**config.mk**
```make
export PLATFORM = asap7
export DESIGN_NAME = ctrl_sequencer_flat
export DESIGN_NICKNAME = d
export VERILOG_FILES = /design/src/rtl/ctrl_sequencer_if.sv /design/src/rtl/ctrl_sequencer.sv /design/src/flat_wrapper.sv
export SDC_FILE = /design/constraint.sdc
export NUM_CORES = 1
export LEC_CHECK = 0
export BUFFER_PORTS_ARGS = -buffer_cell BUFx4_ASAP7_75t_R
export CAP_MARGIN = 20
export CORE_AREA = 1 1 7.5 7.7
export CORNER = WC
export CTS_CLUSTER_SIZE = 28
export DETAILED_ROUTE_END_ITERATION = 7
export DIE_AREA = 0 0 8.5 8.7
export GPL_TIMING_DRIVEN = 0
export PLACE_DENSITY = 0.94
export SYNTH_ARGS = -nofsm -noshare
export SYNTH_HDL_FRONTEND = slang
export SYNTH_SLANG_ARGS = --single-unit
```
**constraint.sdc**
```tcl
# times in ps, capacitances in fF
create_clock -name Clk -period 1115 [get_ports Clk]
set_input_delay 223 -clock Clk [delete_from_list [all_inputs] [get_ports Clk]]
set_output_delay 223 -clock Clk [all_outputs]
set_load 0.5 [all_outputs]
```
**src/rtl/ctrl_sequencer_if.sv**
```systemverilog
// Control bundle between the instruction sequencer and the ALU/accumulator datapath.
// Latency: none; wires only, the sequencer registers every strobe except pc_load.
// Backpressure: none; the datapath consumes strobes unconditionally.
interface ctrl_sequencer_if #(
   parameter int NREG = 8
);
   logic            start;
   logic [7:0]      instr;
   logic            z_flag;
   logic [2:0]      alu_op;
   logic            Wen;
   logic            INC;
   logic            ac_clr;
   logic [3:0]      bus_sel;
   logic [NREG-1:0] reg_wen;
   logic            ir_wen;
   logic            pc_inc;
   logic            pc_load;
   logic            ar_wen;
   logic            addr_sel;
   logic            mem_read;
   logic            mem_write;
   logic            busy;
   logic            halted;

   // Sequencer side
   modport master (
      input  start, instr, z_flag,
      output alu_op, Wen, INC, ac_clr, bus_sel, reg_wen, ir_wen, pc_inc,
             pc_load, ar_wen, addr_sel, mem_read, mem_write, busy, halted
   );

   // Datapath side
   modport slave (
      output start, instr, z_flag,
      input  alu_op, Wen, INC, ac_clr, bus_sel, reg_wen, ir_wen, pc_inc,
             pc_load, ar_wen, addr_sel, mem_read, mem_write, busy, halted
   );
endinterface

```
**src/rtl/ctrl_sequencer.sv**
```systemverilog
// Fetch/decode/execute Moore sequencer driving the AC, register file, PC, AR and memory strobes.
// Latency: start->first ir_wen 3 cycles; ALU ops 5, LOAD 7+2*(MEM_LAT-1)... per state walk; reads wait MEM_LAT cycles.
// Backpressure: none; memory is fixed-latency, start is only sampled in IDLE.
module ctrl_sequencer #(
   parameter int NREG    = 8,
   parameter int MEM_LAT = 1
) (
   input logic              Clk,
   input logic              RST,
   ctrl_sequencer_if.master bus
);

   localparam int              CW        = (MEM_LAT > 1) ? $clog2(MEM_LAT) : 1;
   localparam logic [CW-1:0]   WAIT_INIT = CW'(MEM_LAT - 1);
   localparam logic [3:0]      SEL_MEM   = 4'hD;
   localparam logic [3:0]      SEL_AC    = 4'hF;
   localparam logic [NREG-1:0] ONE_HOT0  = {{(NREG-1){1'b0}}, 1'b1};

   typedef enum logic [3:0] {
      IDLE, F_AR, F_RD, F_IR, DECODE, EXEC, M_AR, M_RD, M_WB, M_WR, HALT
   } state_t;

   state_t          state_q, state_d;
   logic [CW-1:0]   cnt_q, cnt_d;

   logic [2:0]      alu_op_q, alu_op_d;
   logic            wen_q, wen_d, inc_q, inc_d, ac_clr_q, ac_clr_d;
   logic [3:0]      bus_sel_q, bus_sel_d;
   logic [NREG-1:0] reg_wen_q, reg_wen_d;
   logic            ir_wen_q, ir_wen_d, pc_inc_q, pc_inc_d, jpz_q, jpz_d;
   logic            ar_wen_q, ar_wen_d, addr_sel_q, addr_sel_d;
   logic            mem_read_q, mem_read_d, mem_write_q, mem_write_d;
   logic            busy_q, busy_d, halted_q, halted_d;

   logic [3:0]      op, rr;
   logic            r_ok;

   assign op   = bus.instr[7:4];
   assign rr   = bus.instr[3:0];
   // Operand codes beyond the register file turn register-using opcodes into NOPs
   assign r_ok = ({28'd0, rr} < 32'(NREG));

   // Next state and memory-wait down-counter
   always_comb begin
      state_d = state_q;
      cnt_d   = cnt_q;
      unique case (state_q)
         IDLE:   if (bus.start) state_d = F_AR;
         F_AR:   begin state_d = F_RD; cnt_d = WAIT_INIT; end
         F_RD:   if (cnt_q == '0) state_d = F_IR; else cnt_d = cnt_q - 1'b1;
         F_IR:   state_d = DECODE;
         DECODE: begin
            unique case (op)
               4'hA, 4'hB: state_d = r_ok ? M_AR : F_AR;
               4'hF:       state_d = HALT;
               default:    state_d = EXEC;
            endcase
         end
         EXEC:   state_d = F_AR;
         M_AR:   begin
            if (op == 4'hA) begin state_d = M_RD; cnt_d = WAIT_INIT; end
            else state_d = M_WR;
         end
         M_RD:   if (cnt_q == '0) state_d = M_WB; else cnt_d = cnt_q - 1'b1;
         M_WB:   state_d = F_AR;
         M_WR:   state_d = F_AR;
         HALT:   state_d = HALT;
         default: state_d = IDLE;
      endcase
   end

   // Strobes for the state being entered, so every output leaves a flop
   always_comb begin
      alu_op_d    = 3'b000;
      wen_d       = 1'b0;
      inc_d       = 1'b0;
      ac_clr_d    = 1'b0;
      bus_sel_d   = 4'h0;
      reg_wen_d   = '0;
      ir_wen_d    = 1'b0;
      pc_inc_d    = 1'b0;
      jpz_d       = 1'b0;
      ar_wen_d    = 1'b0;
      addr_sel_d  = 1'b0;
      mem_read_d  = 1'b0;
      mem_write_d = 1'b0;
      busy_d      = (state_d != IDLE) && (state_d != HALT);
      halted_d    = (state_d == HALT);
      unique case (state_d)
         F_AR:   ar_wen_d = 1'b1;
         F_RD:   mem_read_d = 1'b1;
         F_IR:   begin bus_sel_d = SEL_MEM; ir_wen_d = 1'b1; pc_inc_d = 1'b1; end
         EXEC:   begin
            unique case (op)
               4'h1: if (r_ok) begin bus_sel_d = rr; wen_d = 1'b1; end
               4'h2: if (r_ok) begin bus_sel_d = SEL_AC; reg_wen_d = ONE_HOT0 << rr; end
               4'h3, 4'h4, 4'h5, 4'h6:
                     if (r_ok) begin bus_sel_d = rr; alu_op_d = 3'(op - 4'd2); wen_d = 1'b1; end
               4'h7: inc_d = 1'b1;
               4'h8: ac_clr_d = 1'b1;
               4'h9: if (r_ok) begin bus_sel_d = rr; jpz_d = 1'b1; end
               default: ;
            endcase
         end
         M_AR:   begin bus_sel_d = rr; addr_sel_d = 1'b1; ar_wen_d = 1'b1; end
         M_RD:   mem_read_d = 1'b1;
         M_WB:   begin bus_sel_d = SEL_MEM; wen_d = 1'b1; end
         M_WR:   begin bus_sel_d = SEL_AC; mem_write_d = 1'b1; end
         default: ;
      endcase
   end

   // State, counter and output registers; reset clears everything at once
   always_ff @(posedge Clk or negedge RST) begin
      if (!RST) begin
         state_q     <= IDLE;
         cnt_q       <= '0;
         alu_op_q    <= 3'b000;
         wen_q       <= 1'b0;
         inc_q       <= 1'b0;
         ac_clr_q    <= 1'b0;
         bus_sel_q   <= 4'h0;
         reg_wen_q   <= '0;
         ir_wen_q    <= 1'b0;
         pc_inc_q    <= 1'b0;
         jpz_q       <= 1'b0;
         ar_wen_q    <= 1'b0;
         addr_sel_q  <= 1'b0;
         mem_read_q  <= 1'b0;
         mem_write_q <= 1'b0;
         busy_q      <= 1'b0;
         halted_q    <= 1'b0;
      end else begin
         state_q     <= state_d;
         cnt_q       <= cnt_d;
         alu_op_q    <= alu_op_d;
         wen_q       <= wen_d;
         inc_q       <= inc_d;
         ac_clr_q    <= ac_clr_d;
         bus_sel_q   <= bus_sel_d;
         reg_wen_q   <= reg_wen_d;
         ir_wen_q    <= ir_wen_d;
         pc_inc_q    <= pc_inc_d;
         jpz_q       <= jpz_d;
         ar_wen_q    <= ar_wen_d;
         addr_sel_q  <= addr_sel_d;
         mem_read_q  <= mem_read_d;
         mem_write_q <= mem_write_d;
         busy_q      <= busy_d;
         halted_q    <= halted_d;
      end
   end

   assign bus.alu_op    = alu_op_q;
   assign bus.Wen       = wen_q;
   assign bus.INC       = inc_q;
   assign bus.ac_clr    = ac_clr_q;
   assign bus.bus_sel   = bus_sel_q;
   assign bus.reg_wen   = reg_wen_q;
   assign bus.ir_wen    = ir_wen_q;
   assign bus.pc_inc    = pc_inc_q;
   // JPZ branches on the zero flag as it stands during EXEC itself
   assign bus.pc_load   = jpz_q & bus.z_flag;
   assign bus.ar_wen    = ar_wen_q;
   assign bus.addr_sel  = addr_sel_q;
   assign bus.mem_read  = mem_read_q;
   assign bus.mem_write = mem_write_q;
   assign bus.busy      = busy_q;
   assign bus.halted    = halted_q;

endmodule

```
**src/flat_wrapper.sv**
```systemverilog
// flat-port wrapper written by rule: the top's interface ports become plain ports
module ctrl_sequencer_flat 
#(
   parameter int NREG    = 8,
   parameter int MEM_LAT = 1
)
  (Clk, RST, bus_start, bus_instr, bus_z_flag, bus_alu_op, bus_Wen, bus_INC, bus_ac_clr, bus_bus_sel, bus_reg_wen, bus_ir_wen, bus_pc_inc, bus_pc_load, bus_ar_wen, bus_addr_sel, bus_mem_read, bus_mem_write, bus_busy, bus_halted);
  ctrl_sequencer_if #(.NREG(NREG)) bus_i ();
  input logic Clk;
  input logic RST;
  input wire logic [$bits(bus_i.start)-1:0] bus_start;
  input wire logic [$bits(bus_i.instr)-1:0] bus_instr;
  input wire logic [$bits(bus_i.z_flag)-1:0] bus_z_flag;
  output wire logic [$bits(bus_i.alu_op)-1:0] bus_alu_op;
  output wire logic [$bits(bus_i.Wen)-1:0] bus_Wen;
  output wire logic [$bits(bus_i.INC)-1:0] bus_INC;
  output wire logic [$bits(bus_i.ac_clr)-1:0] bus_ac_clr;
  output wire logic [$bits(bus_i.bus_sel)-1:0] bus_bus_sel;
  output wire logic [$bits(bus_i.reg_wen)-1:0] bus_reg_wen;
  output wire logic [$bits(bus_i.ir_wen)-1:0] bus_ir_wen;
  output wire logic [$bits(bus_i.pc_inc)-1:0] bus_pc_inc;
  output wire logic [$bits(bus_i.pc_load)-1:0] bus_pc_load;
  output wire logic [$bits(bus_i.ar_wen)-1:0] bus_ar_wen;
  output wire logic [$bits(bus_i.addr_sel)-1:0] bus_addr_sel;
  output wire logic [$bits(bus_i.mem_read)-1:0] bus_mem_read;
  output wire logic [$bits(bus_i.mem_write)-1:0] bus_mem_write;
  output wire logic [$bits(bus_i.busy)-1:0] bus_busy;
  output wire logic [$bits(bus_i.halted)-1:0] bus_halted;
  assign bus_i.start = bus_start;
  assign bus_i.instr = bus_instr;
  assign bus_i.z_flag = bus_z_flag;
  assign bus_alu_op = bus_i.alu_op;
  assign bus_Wen = bus_i.Wen;
  assign bus_INC = bus_i.INC;
  assign bus_ac_clr = bus_i.ac_clr;
  assign bus_bus_sel = bus_i.bus_sel;
  assign bus_reg_wen = bus_i.reg_wen;
  assign bus_ir_wen = bus_i.ir_wen;
  assign bus_pc_inc = bus_i.pc_inc;
  assign bus_pc_load = bus_i.pc_load;
  assign bus_ar_wen = bus_i.ar_wen;
  assign bus_addr_sel = bus_i.addr_sel;
  assign bus_mem_read = bus_i.mem_read;
  assign bus_mem_write = bus_i.mem_write;
  assign bus_busy = bus_i.busy;
  assign bus_halted = bus_i.halted;
  ctrl_sequencer #(.NREG(NREG), .MEM_LAT(MEM_LAT)) u_core (.Clk(Clk), .RST(RST), .bus(bus_i));
endmodule
```
# Word-level counts from Yosys, hierarchy flattened
# Index checks and enable logic that the tools add are counted.
# totals
output_inout_bits	27
reg_bits	31
input_bits	12
elab_cells	102
# op_classes
n_mux	34
shift	1
n_reduce_logical	14
order_cmp	1
add_sub_neg	2
eq_ne	33
bitwise_logic	1
# ops
cell	n
== test 4 x 3 -> 1 bit (second input constant)	11
== test 4 bit (second input constant)	11
one-hot mux 4 bit (9 select lines)	1
== test 4 x 2 -> 1 bit (second input constant)	6
two-way mux 4 bit	6
two-way mux 8 bit	3
one-hot mux 4 bit (2 select lines)	2
one-hot mux 4 bit (4 select lines)	1
two-way mux 1 bit	15
== test 4 x 1 -> 1 bit (second input constant)	3
two-way mux 3 bit	4
OR reduction 2 bit	5
<< shifter 1 x 4 -> 8 bit (first input constant)	1
OR reduction 6 bit	1
OR reduction 5 bit	1
logical NOT 4 bit	1
< comparator 4 bit (second input constant)	1
inequality test 4 bit (second input constant)	1
nonzero test 4 bit	1
OR reduction 4 bit	1
one-hot mux 1 bit (3 select lines)	1
nonzero test 3 bit	1
OR reduction 3 bit	1
subtractor 3 x 2 -> 3 bit (second input constant)	1
6 further kinds	6

# Logic depth before layout (Yosys ltp)
# Gate-level depths: netlist of run 1.
# depth
depth_word	7
ltp_mapped	9
mapped_depth_nobuf	7

# Worst setup path before layout of run 1
# Ideal clock, no wire load.
# synth_timing
path_type	input to register
start	input bus_instr[5]
end	register u_core.alu_op_q[2], in the netlist u_core.bus.alu_op[2]
path_buffers	2
t_required_ps	1079.0
slack_ps	556.5
cell_stages	8
t_arrival_ps	522.6
path_cell_list	BUFx6f > NAND2x1 > AO21x1 > OR3x1 > OA211x2 > BUFx6f > AND4x1 > AND4x2
# synth_between
elab_chain_cells	6
# synth_rtl
element	line_no	rtl
start, declared	flat_wrapper.sv:12	input wire logic [$bits(bus_i.instr)-1:0] bus_instr;
== test 4 bit, on equally long branches	ctrl_sequencer.sv:53, ctrl_sequencer.sv:61	
OR reduction 2 bit	ctrl_sequencer.sv:53	unique case (op)
one-hot mux 4 bit (2 select lines)	ctrl_sequencer.sv:53	
one-hot mux 4 bit (9 select lines)	ctrl_sequencer.sv:47	unique case (state_q)
== test 4 x 3 -> 1 bit	ctrl_sequencer.sv:89	unique case (state_d)
two-way mux 3 bit *	ctrl_sequencer.sv:89	
named net u_core.alu_op_d[2]	ctrl_sequencer.sv:26	logic [2:0] alu_op_q, alu_op_d;
end signal, assigned	ctrl_sequencer.sv:136	alu_op_q <= alu_op_d;
end, declared	ctrl_sequencer.sv:26	
# Mark *: on every way through the listed nets, which the timed path passes. The rest lies on a longest branch.
# A chain may end at the register's enable or synchronous reset.

# Final worst setup path of run 1
# layout_timing
start	input bus_z_flag
end	output bus_pc_load
# layout_between
elab_chain_cells	1
# layout_rtl
element	line_no	rtl
start, declared	flat_wrapper.sv:13	input wire logic [$bits(bus_i.z_flag)-1:0] bus_z_flag;
bitwise AND 1 bit	ctrl_sequencer.sv:163	assign bus.pc_load = jpz_q & bus.z_flag;
end, declared	flat_wrapper.sv:22	output wire logic [$bits(bus_i.pc_load)-1:0] bus_pc_load;
# Every way passes these cells.

==> impl_metrics.yaml, run 1 <==
clock_tree:
  postCtsResizedCells: 0
  cts_tree: "done"
  post-cts-setup-buffers: 0
  clkSinkCount: 30
  cts_hold_buf: 0
  cts_buffers: 5
  cts_buffer_depth: 2
  htreeDepth: 2
  cts-root-buf: "BUFx2"
  clk_pin_slew_ps: 40
  insertion_delay_ps: 73
logic_synthesis:
  synth_seq_cells: 30
  post-synth-top-count-cell: "INVx1"
  synth_compound_area_frac: 0.1169
  synth_area_leaders: "DFFASRHQNx1, INVx1, AND3x1"
  netlist_top_cells_count: "INVx1, DFFASRHQNx1, AND3x1, AND4x1"
  synthArstFlopShare: 1.000
  synth-xor-area-share: 0.01353
  synth_flop_cell: "DFFASRHQNx1"
  synth_fa_ha_area_frac: 0
  syn_inst: 171
  yosys.area_share.simple: 0.2558
  syn_avg_cell_area_um2: 0.1386
  synth_comb_area_leader: "simple AND/OR/NAND/NOR gates"
  yosysWarnings: 1
  synth.cell_area_um2: 23.71
  yosys.cell_types.count: 32
  yosys.area.top_type_share: 0.4797
  yosys.area.top_type: "DFFASRHQNx1"
  yosysSeqAreaShare: 0.4797
timing:
  fmax_mhz: 1826
  skew_ps: 7.514
  setup_violations: 0
  drv_slew: 0
  maxSlewHeadroom: 0.6655
  final.period_utilization: 0.4912
  period_needed_ps: 547.7
  fin_tns_setup_ps: 0
  finalHoldViolCount: 0
  rsz0062_at_grt: "no"
  tightest_slew_ps: 107.0
  setup_slack_ps: 567.3
place:
  io_buffers: 35
  dp_hpwl_um: 308.9
  place_inst: 283
  gp_congestion: 0.5023
  pre_cts_ws_ps: 494.4
final_layout:
  post-route-util: 0.7395
  final_nets: 254
  fin_cells: 291
  num_antenna_cells: 0
  area_growth_pct: 29.89
  drive_gt1_frac: 0.3086
global_route:
  grt_usage: 0.06816
  grt_first_pass_wirelength_um: 644
  grt_max_degree: 31
  grt_pass1_vias: 1532
  grt-ovfl-total: 0
route:
  top_layer: "M5"
  vias: 1646
  drc: 0
  wl_m2_um: 120
  dr.pass1.iters: 2
  drt_wl_total_um: 375
  wl_m4_um: 34
  ant_nets: 0
  viasPerCell: 5.656
  avgRoutedWirePerCell_um: 1.289
  route.m3.wl_um: 198
  first_iter_violations: 12
power_and_ir_drop:
  finalPower_uw: 91.67
  power.leakage_uw: 0.3534
  power_density_nw_per_um2: 2977
  ir_drop_mv: 0.8527
floorplanning:
  core-area_um2: 41.64
  initial_core_util: 0.5693
  ios: 39
  fp.dieW_um: 8.500
  die_area_um2: 73.95
  die_y_um: 8.700
  rows: 24
setup_path:
  cp.required_ps: 892
  rrSetupSlack_ps: 600
  worstSetupStartpointType: "input pin"
  ff2ff_path_depth: 7
  endpoint: "bus_pc_load"
  critPathKind: "in -> out"
  end_kind: "output pin"
  critPathArrivalTime_ps: 325
  r2r_end: "u_core.bus.alu_op[2]"
  reg2reg_from: "u_core.state_q[2]"
  critPathMaxFanout: 1
  startpoint: "bus_z_flag"
run_status:
  status: "complete, no violations"
flow_run:
  drv_cap: 0
min_path:
  hp-class: "reg -> reg"
==> final cells by class <==
class                      instances  area [um^2]
buffer                             9        1.108
tie                               30        1.312
inverter                          44        2.027
clock inverter                     1      0.07290
multi-input combinational         87        9.156
sequential                        30        11.37
timing repair buffer              35        3.572
clock buffer                       7       0.7727
fill                             206        10.85
tap                               48        1.400
==> kinds of logic after synthesis <==
group                     after synthesis
buffers and inverters                  53
and+or+nand+nor                        63
xor gates and xnor gates                2
other                                   1
AOI/OAI and AO/OA                      22
DFF                                    30
==> power breakdown <==
group / leakage [uW] / internal (uW) / switching (uW)
Clock: 0.0143 / 9.72 / 8.11
Sequential: 0.0582 / 24.0 / 2.58
Combinational: 0.281 / 23.4 / 23.5
Total: 0.353 / 57.1 / 34.2
==> layout by cell type, fill, tap and decap left out, types with 3 or more instances in the layout <==
master and count:
AND5x1 3, INVx3 4, BUFx4 35, AND3x1 18
DFFASRHQNx1 30, INVx1 40, TIEHIx1 30, AND4x1 12
AND2x2 9, BUFx2 7, BUFx6f 6, NAND2x1 9
AO21x1 6, OR3x1 6
==> sequential cells by signal (all words and copies together), names as in the netlist <==
signal / flops
u_core.bus.mem_read: 1
u_core.bus.ac_clr: 1
u_core.state_q: 4
u_core.bus.halted: 1
u_core.bus.INC: 1
u_core.bus.busy: 1
u_core.jpz_q: 1
u_core.bus.addr_sel: 1
u_core.bus.ir_wen: 1
u_core.bus.mem_write: 1
u_core.bus.alu_op: 3
u_core.bus.reg_wen: 8
u_core.bus.bus_sel: 4
u_core.bus.ar_wen: 1
u_core.bus.Wen: 1
==> worst min-delay path by stage <==
| stage | start | to | cells past startpoint |
|---|---|---|---|
| finish | u_core.state_q[0] | u_core.bus.Wen | 2 |
| global route | u_core.state_q[0] | u_core.bus.Wen | 2 |
| CTS | u_core.state_q[0] | u_core.bus.Wen | 2 |
| detailed placement | u_core.state_q[0] | u_core.bus.Wen | 2 |
| global placement | u_core.state_q[0] | u_core.bus.Wen | 2 |
| floorplan | u_core.state_q[0] | u_core.bus.Wen | 2 |
==> per-layer routing <==
layer,vias to the layer above,GRT usage
M5,0,0.03360
M1,668,-
M4,25,0.02914
M3,89,0.1439
M2,864,0.1263
M7,-,0
M6,0,0
==> critical path, cell delays in order <==
cell	delay [ps]
BUFx4	34
AND2x2	30
BUFx4	38
==> through the flow <==
stage | instance area (um^2) | hold slack, ps
after floorplan | 24.98 | 104.1
after global placement | 29.95 | 109.0
final | 30.79 | 106.0
after CTS | 30.79 | 105.5
after global routing | 30.79 | 109.8
after detailed placement | 29.95 | 110.1
No activity file was read; power rests on OpenSTA's default activity.
==> run 2, diff against run 1 <==
--- a/config.mk
+++ b/config.mk
@@ -7,13 +7,13 @@
 export LEC_CHECK = 0
 export BUFFER_PORTS_ARGS = -buffer_cell BUFx4_ASAP7_75t_R
 export CAP_MARGIN = 20
-export CORE_AREA = 1 1 7.5 7.7
+export CORE_AREA = 1 1 7.7 7.9
 export CORNER = WC
 export CTS_CLUSTER_SIZE = 28
 export DETAILED_ROUTE_END_ITERATION = 7
-export DIE_AREA = 0 0 8.5 8.7
+export DIE_AREA = 0 0 8.7 8.9
 export GPL_TIMING_DRIVEN = 0
-export PLACE_DENSITY = 0.94
+export PLACE_DENSITY = 0.89
 export SYNTH_ARGS = -nofsm -noshare
 export SYNTH_HDL_FRONTEND = slang
 export SYNTH_SLANG_ARGS = --single-unit
==> constraint.sdc (replaced) <==
# times in ps, capacitances in fF
create_clock -name Clk -period 540 [get_ports Clk]
set_input_delay 108 -clock Clk [delete_from_list [all_inputs] [get_ports Clk]]
set_output_delay 108 -clock Clk [all_outputs]
set_load 0.5 [all_outputs]
==> run 2 against run 1 <==
  * Register-to-register slack lost 570 ps
  * Clock-buffer cell count grew 1
  * Non-clock buffer count is the same
  * Largest cell class unchanged
==> impl_metrics.yaml, run 2 (synthesis gave the netlist of run 1 again) <==
setup_path:
  worstSetupStartpointType: "flop"
  cp.required_ps: 586
  critPathKind: "reg -> reg"
  cpLargestDelayFamily: "simple AND/OR/NAND/NOR gates"
  crit_buf_inv: 2
  end_kind: "flop"
  crit_path_max_incr_delay_ps: 137
  path_cells: "INVx1 -> AND4x1 -> AO32x1 -> OA211x2 -> BUFx6f -> AND4x1 -> AND4x2"
  critPathArrivalTime_ps: 557
  cpMostUsedCell: "AND4x1"
  critPathMaxFanout: 10
  crit_path_top_delay_cell: "DFFASRHQNx1"
global_route:
  grt_first_pass_wirelength_um: 642
  grt-ovfl-total: 0
  m2_usage: 0.1134
  use_m3: 0.1404
  use_m4: 0.02114
  top_usage_layer: "M3"
  grt_usage: 0.06394
  grt_pass1_vias: 1558
  grt_max_degree: 31
power_and_ir_drop:
  power_density_nw_per_um2: 6125
  power.leakage_uw: 0.3537
  ir_drop_mv: 1.726
clock_tree:
  cts_tree: "done"
  insertion_delay_ps: 72
  cts_buffers: 5
  cts_buffer_depth: 2
  cts_hold_buf: 0
  cts-root-buf: "BUFx2"
  clkSinkCount: 30
  postCtsResizedCells: 0
  clk_pin_slew_ps: 41
  htreeDepth: 2
  post-cts-setup-buffers: 0
route:
  first_iter_violations: 39
  avgRoutedWirePerCell_um: 1.270
  wl_m2_um: 113
  wl_m4_um: 35
  vias: 1635
  drt_wl_total_um: 372
  route.m3.wl_um: 201
  ant_nets: 0
  dr.pass1.iters: 3
  drc: 0
  viasPerCell: 5.580
floorplanning:
  initial_core_util: 0.5288
  rows: 25
  core-area_um2: 44.83
  die_y_um: 8.900
  ios: 39
  die_area_um2: 77.43
  fp.dieW_um: 8.700
timing:
  skew_ps: 6.665
  period_needed_ps: 510.8
  fmax_mhz: 1958
  setup_violations: 0
  drv_slew: 0
  fin_tns_setup_ps: 0
  finalHoldViolCount: 0
  maxSlewHeadroom: 0.6719
  final.period_utilization: 0.9459
  tightest_slew_ps: 105.0
  rsz0062_at_grt: "no"
run_status:
  status: "complete, no violations"
place:
  place_inst: 285
  gp_congestion: 0.4964
  dp_hpwl_um: 310.1
  io_buffers: 35
final_layout:
  fin_cells: 293
  drive_gt1_frac: 0.3086
  largest_reg_flops: 8
  num_antenna_cells: 0
  final_common_cell: "INVx1"
  final_nets: 254
  final_cell_mix: "INVx1, BUFx4, DFFASRHQNx1, TIEHIx1, AND3x1"
  area_growth_pct: 30.32
flow_run:
  drv_cap: 0
min_path:
  hp-class: "in -> async"
==> run 2: cell count changes in the layout (fill, tap and decap cells not counted) <==
| cell | change |
|---|---|
| INVx3 | -1 |
| BUFx8 | +3 |
| BUFx10 | -2 |
==> run 2: layout make-up <==
class / instances / area [um^2]
well taps: 50 / 1.458
fillers: 213 / 13.94
plain buffers: 9 / 1.108
clock buffers: 8 / 0.8894
inverters: 44 / 2.027
flip-flops and latches: 30 / 11.37
repair buffers: 35 / 3.572
multi-input cells: 87 / 9.156
tie cells: 30 / 1.312
==> run 2: power breakdown <==
group | internal [uW] | switching (uW)
sequential | 49.6 | 5.24
clock | 21.9 | 15.9
combinational | 48.4 | 47.9
total | 120 | 69.1
==> run 2: per-stage QoR <==
stage                     power, uW  instance area (um^2)  utilization  worst slack [ps]  hold slack [ps]
final                         189.2                 30.90       0.6891             29.20            45.87
after global routing          197.5                 30.90       0.6891             11.20            43.05
after floorplan               129.8                 24.98            -             68.35            79.75
after global placement        151.3                 30.01       0.6693             36.47            110.2
after CTS                     190.1                 30.90       0.6891             30.61            45.88
after detailed placement      153.3                 30.01       0.6693             32.93            111.5
==> run 2: final timing paths <==
path	slack (ps)	depth (start not counted)	end	startpoint
min in group Clk	56	2	u_core.bus.alu_op[2]	bus_instr[5]
worst max register to register	29	7	u_core.bus.alu_op[2]	u_core.state_q[2]
worst min-delay path	46	1	u_core.bus.mem_read	RST
max in group asynchronous	456	1	u_core.bus.bus_sel[2]	RST
worst max-delay path	29	7	u_core.bus.alu_op[2]	u_core.state_q[2]
worst min register to register	105	2	u_core.bus.Wen	u_core.state_q[0]
==> run 2: worst reg2reg max path, stage delays in order (launching register included) <==
cell and delay (ps):
DFFASRHQNx1 137, INVx1 42, AND4x1 66, AO32x1 46, OA211x2 46, BUFx6f 35
AND4x1 58, AND4x2 56
==> run 2: per-layer routing <==
metal  share of wire  up-vias
M1                 -      668
M2              0.30      843
M5             0.059        0
M3              0.54       99
M4             0.094       25
M7                 0        -
M6                 0        0
==> run 3, diff against run 2 <==
--- a/config.mk
+++ b/config.mk
@@ -7,13 +7,13 @@
 export LEC_CHECK = 0
 export BUFFER_PORTS_ARGS = -buffer_cell BUFx4_ASAP7_75t_R
 export CAP_MARGIN = 20
-export CORE_AREA = 1 1 7.7 7.9
+export CORE_AREA = 1 1 8 8.2
 export CORNER = WC
 export CTS_CLUSTER_SIZE = 28
 export DETAILED_ROUTE_END_ITERATION = 7
-export DIE_AREA = 0 0 8.7 8.9
+export DIE_AREA = 0 0 9 9.2
 export GPL_TIMING_DRIVEN = 0
-export PLACE_DENSITY = 0.89
+export PLACE_DENSITY = 0.84
 export SYNTH_ARGS = -nofsm -noshare
 export SYNTH_HDL_FRONTEND = slang
 export SYNTH_SLANG_ARGS = --single-unit
==> constraint.sdc (replaced) <==
# times in ps, capacitances in fF
create_clock -name Clk -period 480 [get_ports Clk]
set_input_delay 96 -clock Clk [delete_from_list [all_inputs] [get_ports Clk]]
set_output_delay 96 -clock Clk [all_outputs]
set_load 0.5 [all_outputs]
==> run 3 against run 2 <==
  * Critical path depth up 2
  * Clock-buffer cell count did not move
  * Final area increased by 1.9%
  * Sequential power up 9.5%
  * Critical path type unchanged
  * Non-clock buffer count increased by 7
  * Total power grew 15%
  * Cell count increased by 3.1%
  * Combinational power grew 22%
  * Sequential share of layout area is 0.70 points lower
  * First-iteration DRC count decreased by 46%
==> impl_metrics.yaml, run 3 (synthesis gave the netlist of run 1 again) <==
route:
  dr.pass1.iters: 3
  drc: 0
  avgRoutedWirePerCell_um: 1.278
  vias: 1677
  first_iter_violations: 21
  drt_wl_total_um: 386
  viasPerCell: 5.553
  ant_nets: 0
setup_path:
  ff2ff_path_depth: 9
  worstSetupStartpointType: "flop"
  end_kind: "flop"
  rrSetupSlack_ps: 11
  reg2reg_from: "u_core.state_q[3]"
  cp.required_ps: 525
  crit_path_top_delay_cell: "DFFASRHQNx1"
  critPathMaxFanout: 10
  cpLargestDelayFamily: "simple AND/OR/NAND/NOR gates"
  critPathKind: "reg -> reg"
  r2r_end: "u_core.bus.reg_wen[2]"
  cpMostUsedCell: "BUFx6f"
  crit_buf_inv: 3
  crit_path_max_incr_delay_ps: 101
  path_cells: "BUFx6f -> XOR2x2 -> NAND2x1 -> AO31x2 -> AND2x2 -> INVx3 -> BUFx6f -> AND4x2 -> AND3x1"
  critPathArrivalTime_ps: 514
timing:
  rsz0062_at_grt: "yes"
  period_needed_ps: 469.0
  drv_slew: 0
  skew_ps: 6.216
  fmax_mhz: 2132
  setup_slack_ps: 11.01
  whs_ps: 30.25
  final.period_utilization: 0.9771
  tightest_slew_ps: 107.4
  finalHoldViolCount: 0
  maxSlewHeadroom: 0.6644
  setup_violations: 0
final_layout:
  post-route-util: 0.6440
  largest_reg_flops: 8
  final_cell_mix: "INVx1, BUFx4, DFFASRHQNx1, TIEHIx1, AND3x1"
  final_common_cell: "INVx1"
  area_growth_pct: 32.84
  nFillCells: 258
  fin_cells: 302
  num_antenna_cells: 0
  final_nets: 261
  drive_gt1_frac: 0.3480
global_route:
  grt_pass1_vias: 1534
  grt_first_pass_wirelength_um: 664
  grt-ovfl-total: 0
  grt_max_degree: 31
  grt_usage: 0.06254
place:
  pre_cts_ws_ps: -21.39
  io_buffers: 35
  gp_congestion: 0.5060
  dp_hpwl_um: 303
  place_inst: 287
clock_tree:
  cts_buffers: 5
  cts_buffer_depth: 2
  cts-root-buf: "BUFx2"
  insertion_delay_ps: 73
  clkSinkCount: 30
  cts_tree: "done"
  htreeDepth: 2
  clk_pin_slew_ps: 41
floorplanning:
  core-area_um2: 48.90
  rows: 26
  initial_core_util: 0.4848
  ios: 39
  fp.dieW_um: 9
  die_y_um: 9.200
  die_area_um2: 82.80
run_status:
  status: "complete, no violations"
power_and_ir_drop:
  power.leakage_uw: 0.3671
  power_density_nw_per_um2: 6918
  ir_drop_mv: 1.666
flow_run:
  drv_cap: 0
min_path:
  hp-class: "in -> async"
[run 3: cell types whose count changed in the layout (fill, tap and decap cells not counted), moves of 2 or more]
cell	previous run	this run
BUFx3	1	3
BUFx8	3	1
AND4x2	1	4
BUFx2	7	13
AND4x1	12	9
[run 3: worst max path at each step]
stage	startpoint	endpoint	slack, ps	depth (start not counted)
3_5_place_dp	u_core.state_q[2]	u_core.bus.alu_op[2]	-21	7
5_1_grt	u_core.state_q[2]	u_core.bus.alu_op[2]	-1	7
3_3_place_gp	u_core.state_q[2]	u_core.bus.alu_op[2]	-19	7
6_report	u_core.state_q[3]	u_core.bus.reg_wen[2]	11	9
4_1_cts	u_core.state_q[2]	u_core.bus.alu_op[2]	1	7
2_1_floorplan	u_core.state_q[2]	u_core.bus.alu_op[2]	8	7
[run 3: timing repair]
| action | 4_1_cts | 5_1_grt |
|---|---|---|
| pin swaps | 0 | 3 |
| setup endpoints to repair | 12 | 11 |
| hold buffers | 0 | 0 |
| setup buffers | 3 | 4 |
| resized for setup | 1 | 4 |
[run 3: where the power goes]
part | switching, uW | internal [uW] | leakage, uW
clock network | 18.0 | 22.1 | 0.0132
logic | 57.5 | 60.0 | 0.296
registers | 4.21 | 55.7 | 0.0582
total | 79.7 | 138 | 0.367
[run 3: worst reg2reg max path, delay by kind of cell, from the launching register on]
| family | cells | stage delay (ps) |
|---|---|---|
| and+or+nand+nor | 4 | 158 |
| buffers and inverters | 3 | 98 |
| DFF | 1 | 101 |
| xor gates and xnor gates | 1 | 52 |
| AOI/OAI and AO/OA | 1 | 32 |
[run 3: routing by layer]
metal	routed length, um	vias to the layer above	GRT usage
M4	38	24	0.02755
M2	132	881	0.1285
M6	0	0	0
M5	22	2	0.03455
M7	0	-	0
M1	-	682	-
M3	192	88	0.1186
[run 3: stage by stage]
stage / instance area [um^2] / TNS (ps) / power (uW)
after floorplan: 24.98 / 0 / 146.0
after global placement: 30.06 / -90.84 / 170.3
after detailed placement: 30.06 / -123.9 / 171.5
after CTS: 31.14 / 0 / 214.1
after global routing: 31.49 / -1.070 / 226.4
final: 31.49 / 0 / 217.9
[run 3: final cells by class]
type	instances	area (um^2)	area share
sequential	30	11.37	0.3611
multi-input combinational	87	9.215	0.2926
timing repair buffer	42	4.112	0.1306
inverter	44	2.041	0.06481
clock buffer	8	0.8165	0.02593
buffer	9	1.108	0.03519
tap	52	1.516	0.04815
tie	30	1.312	0.04167
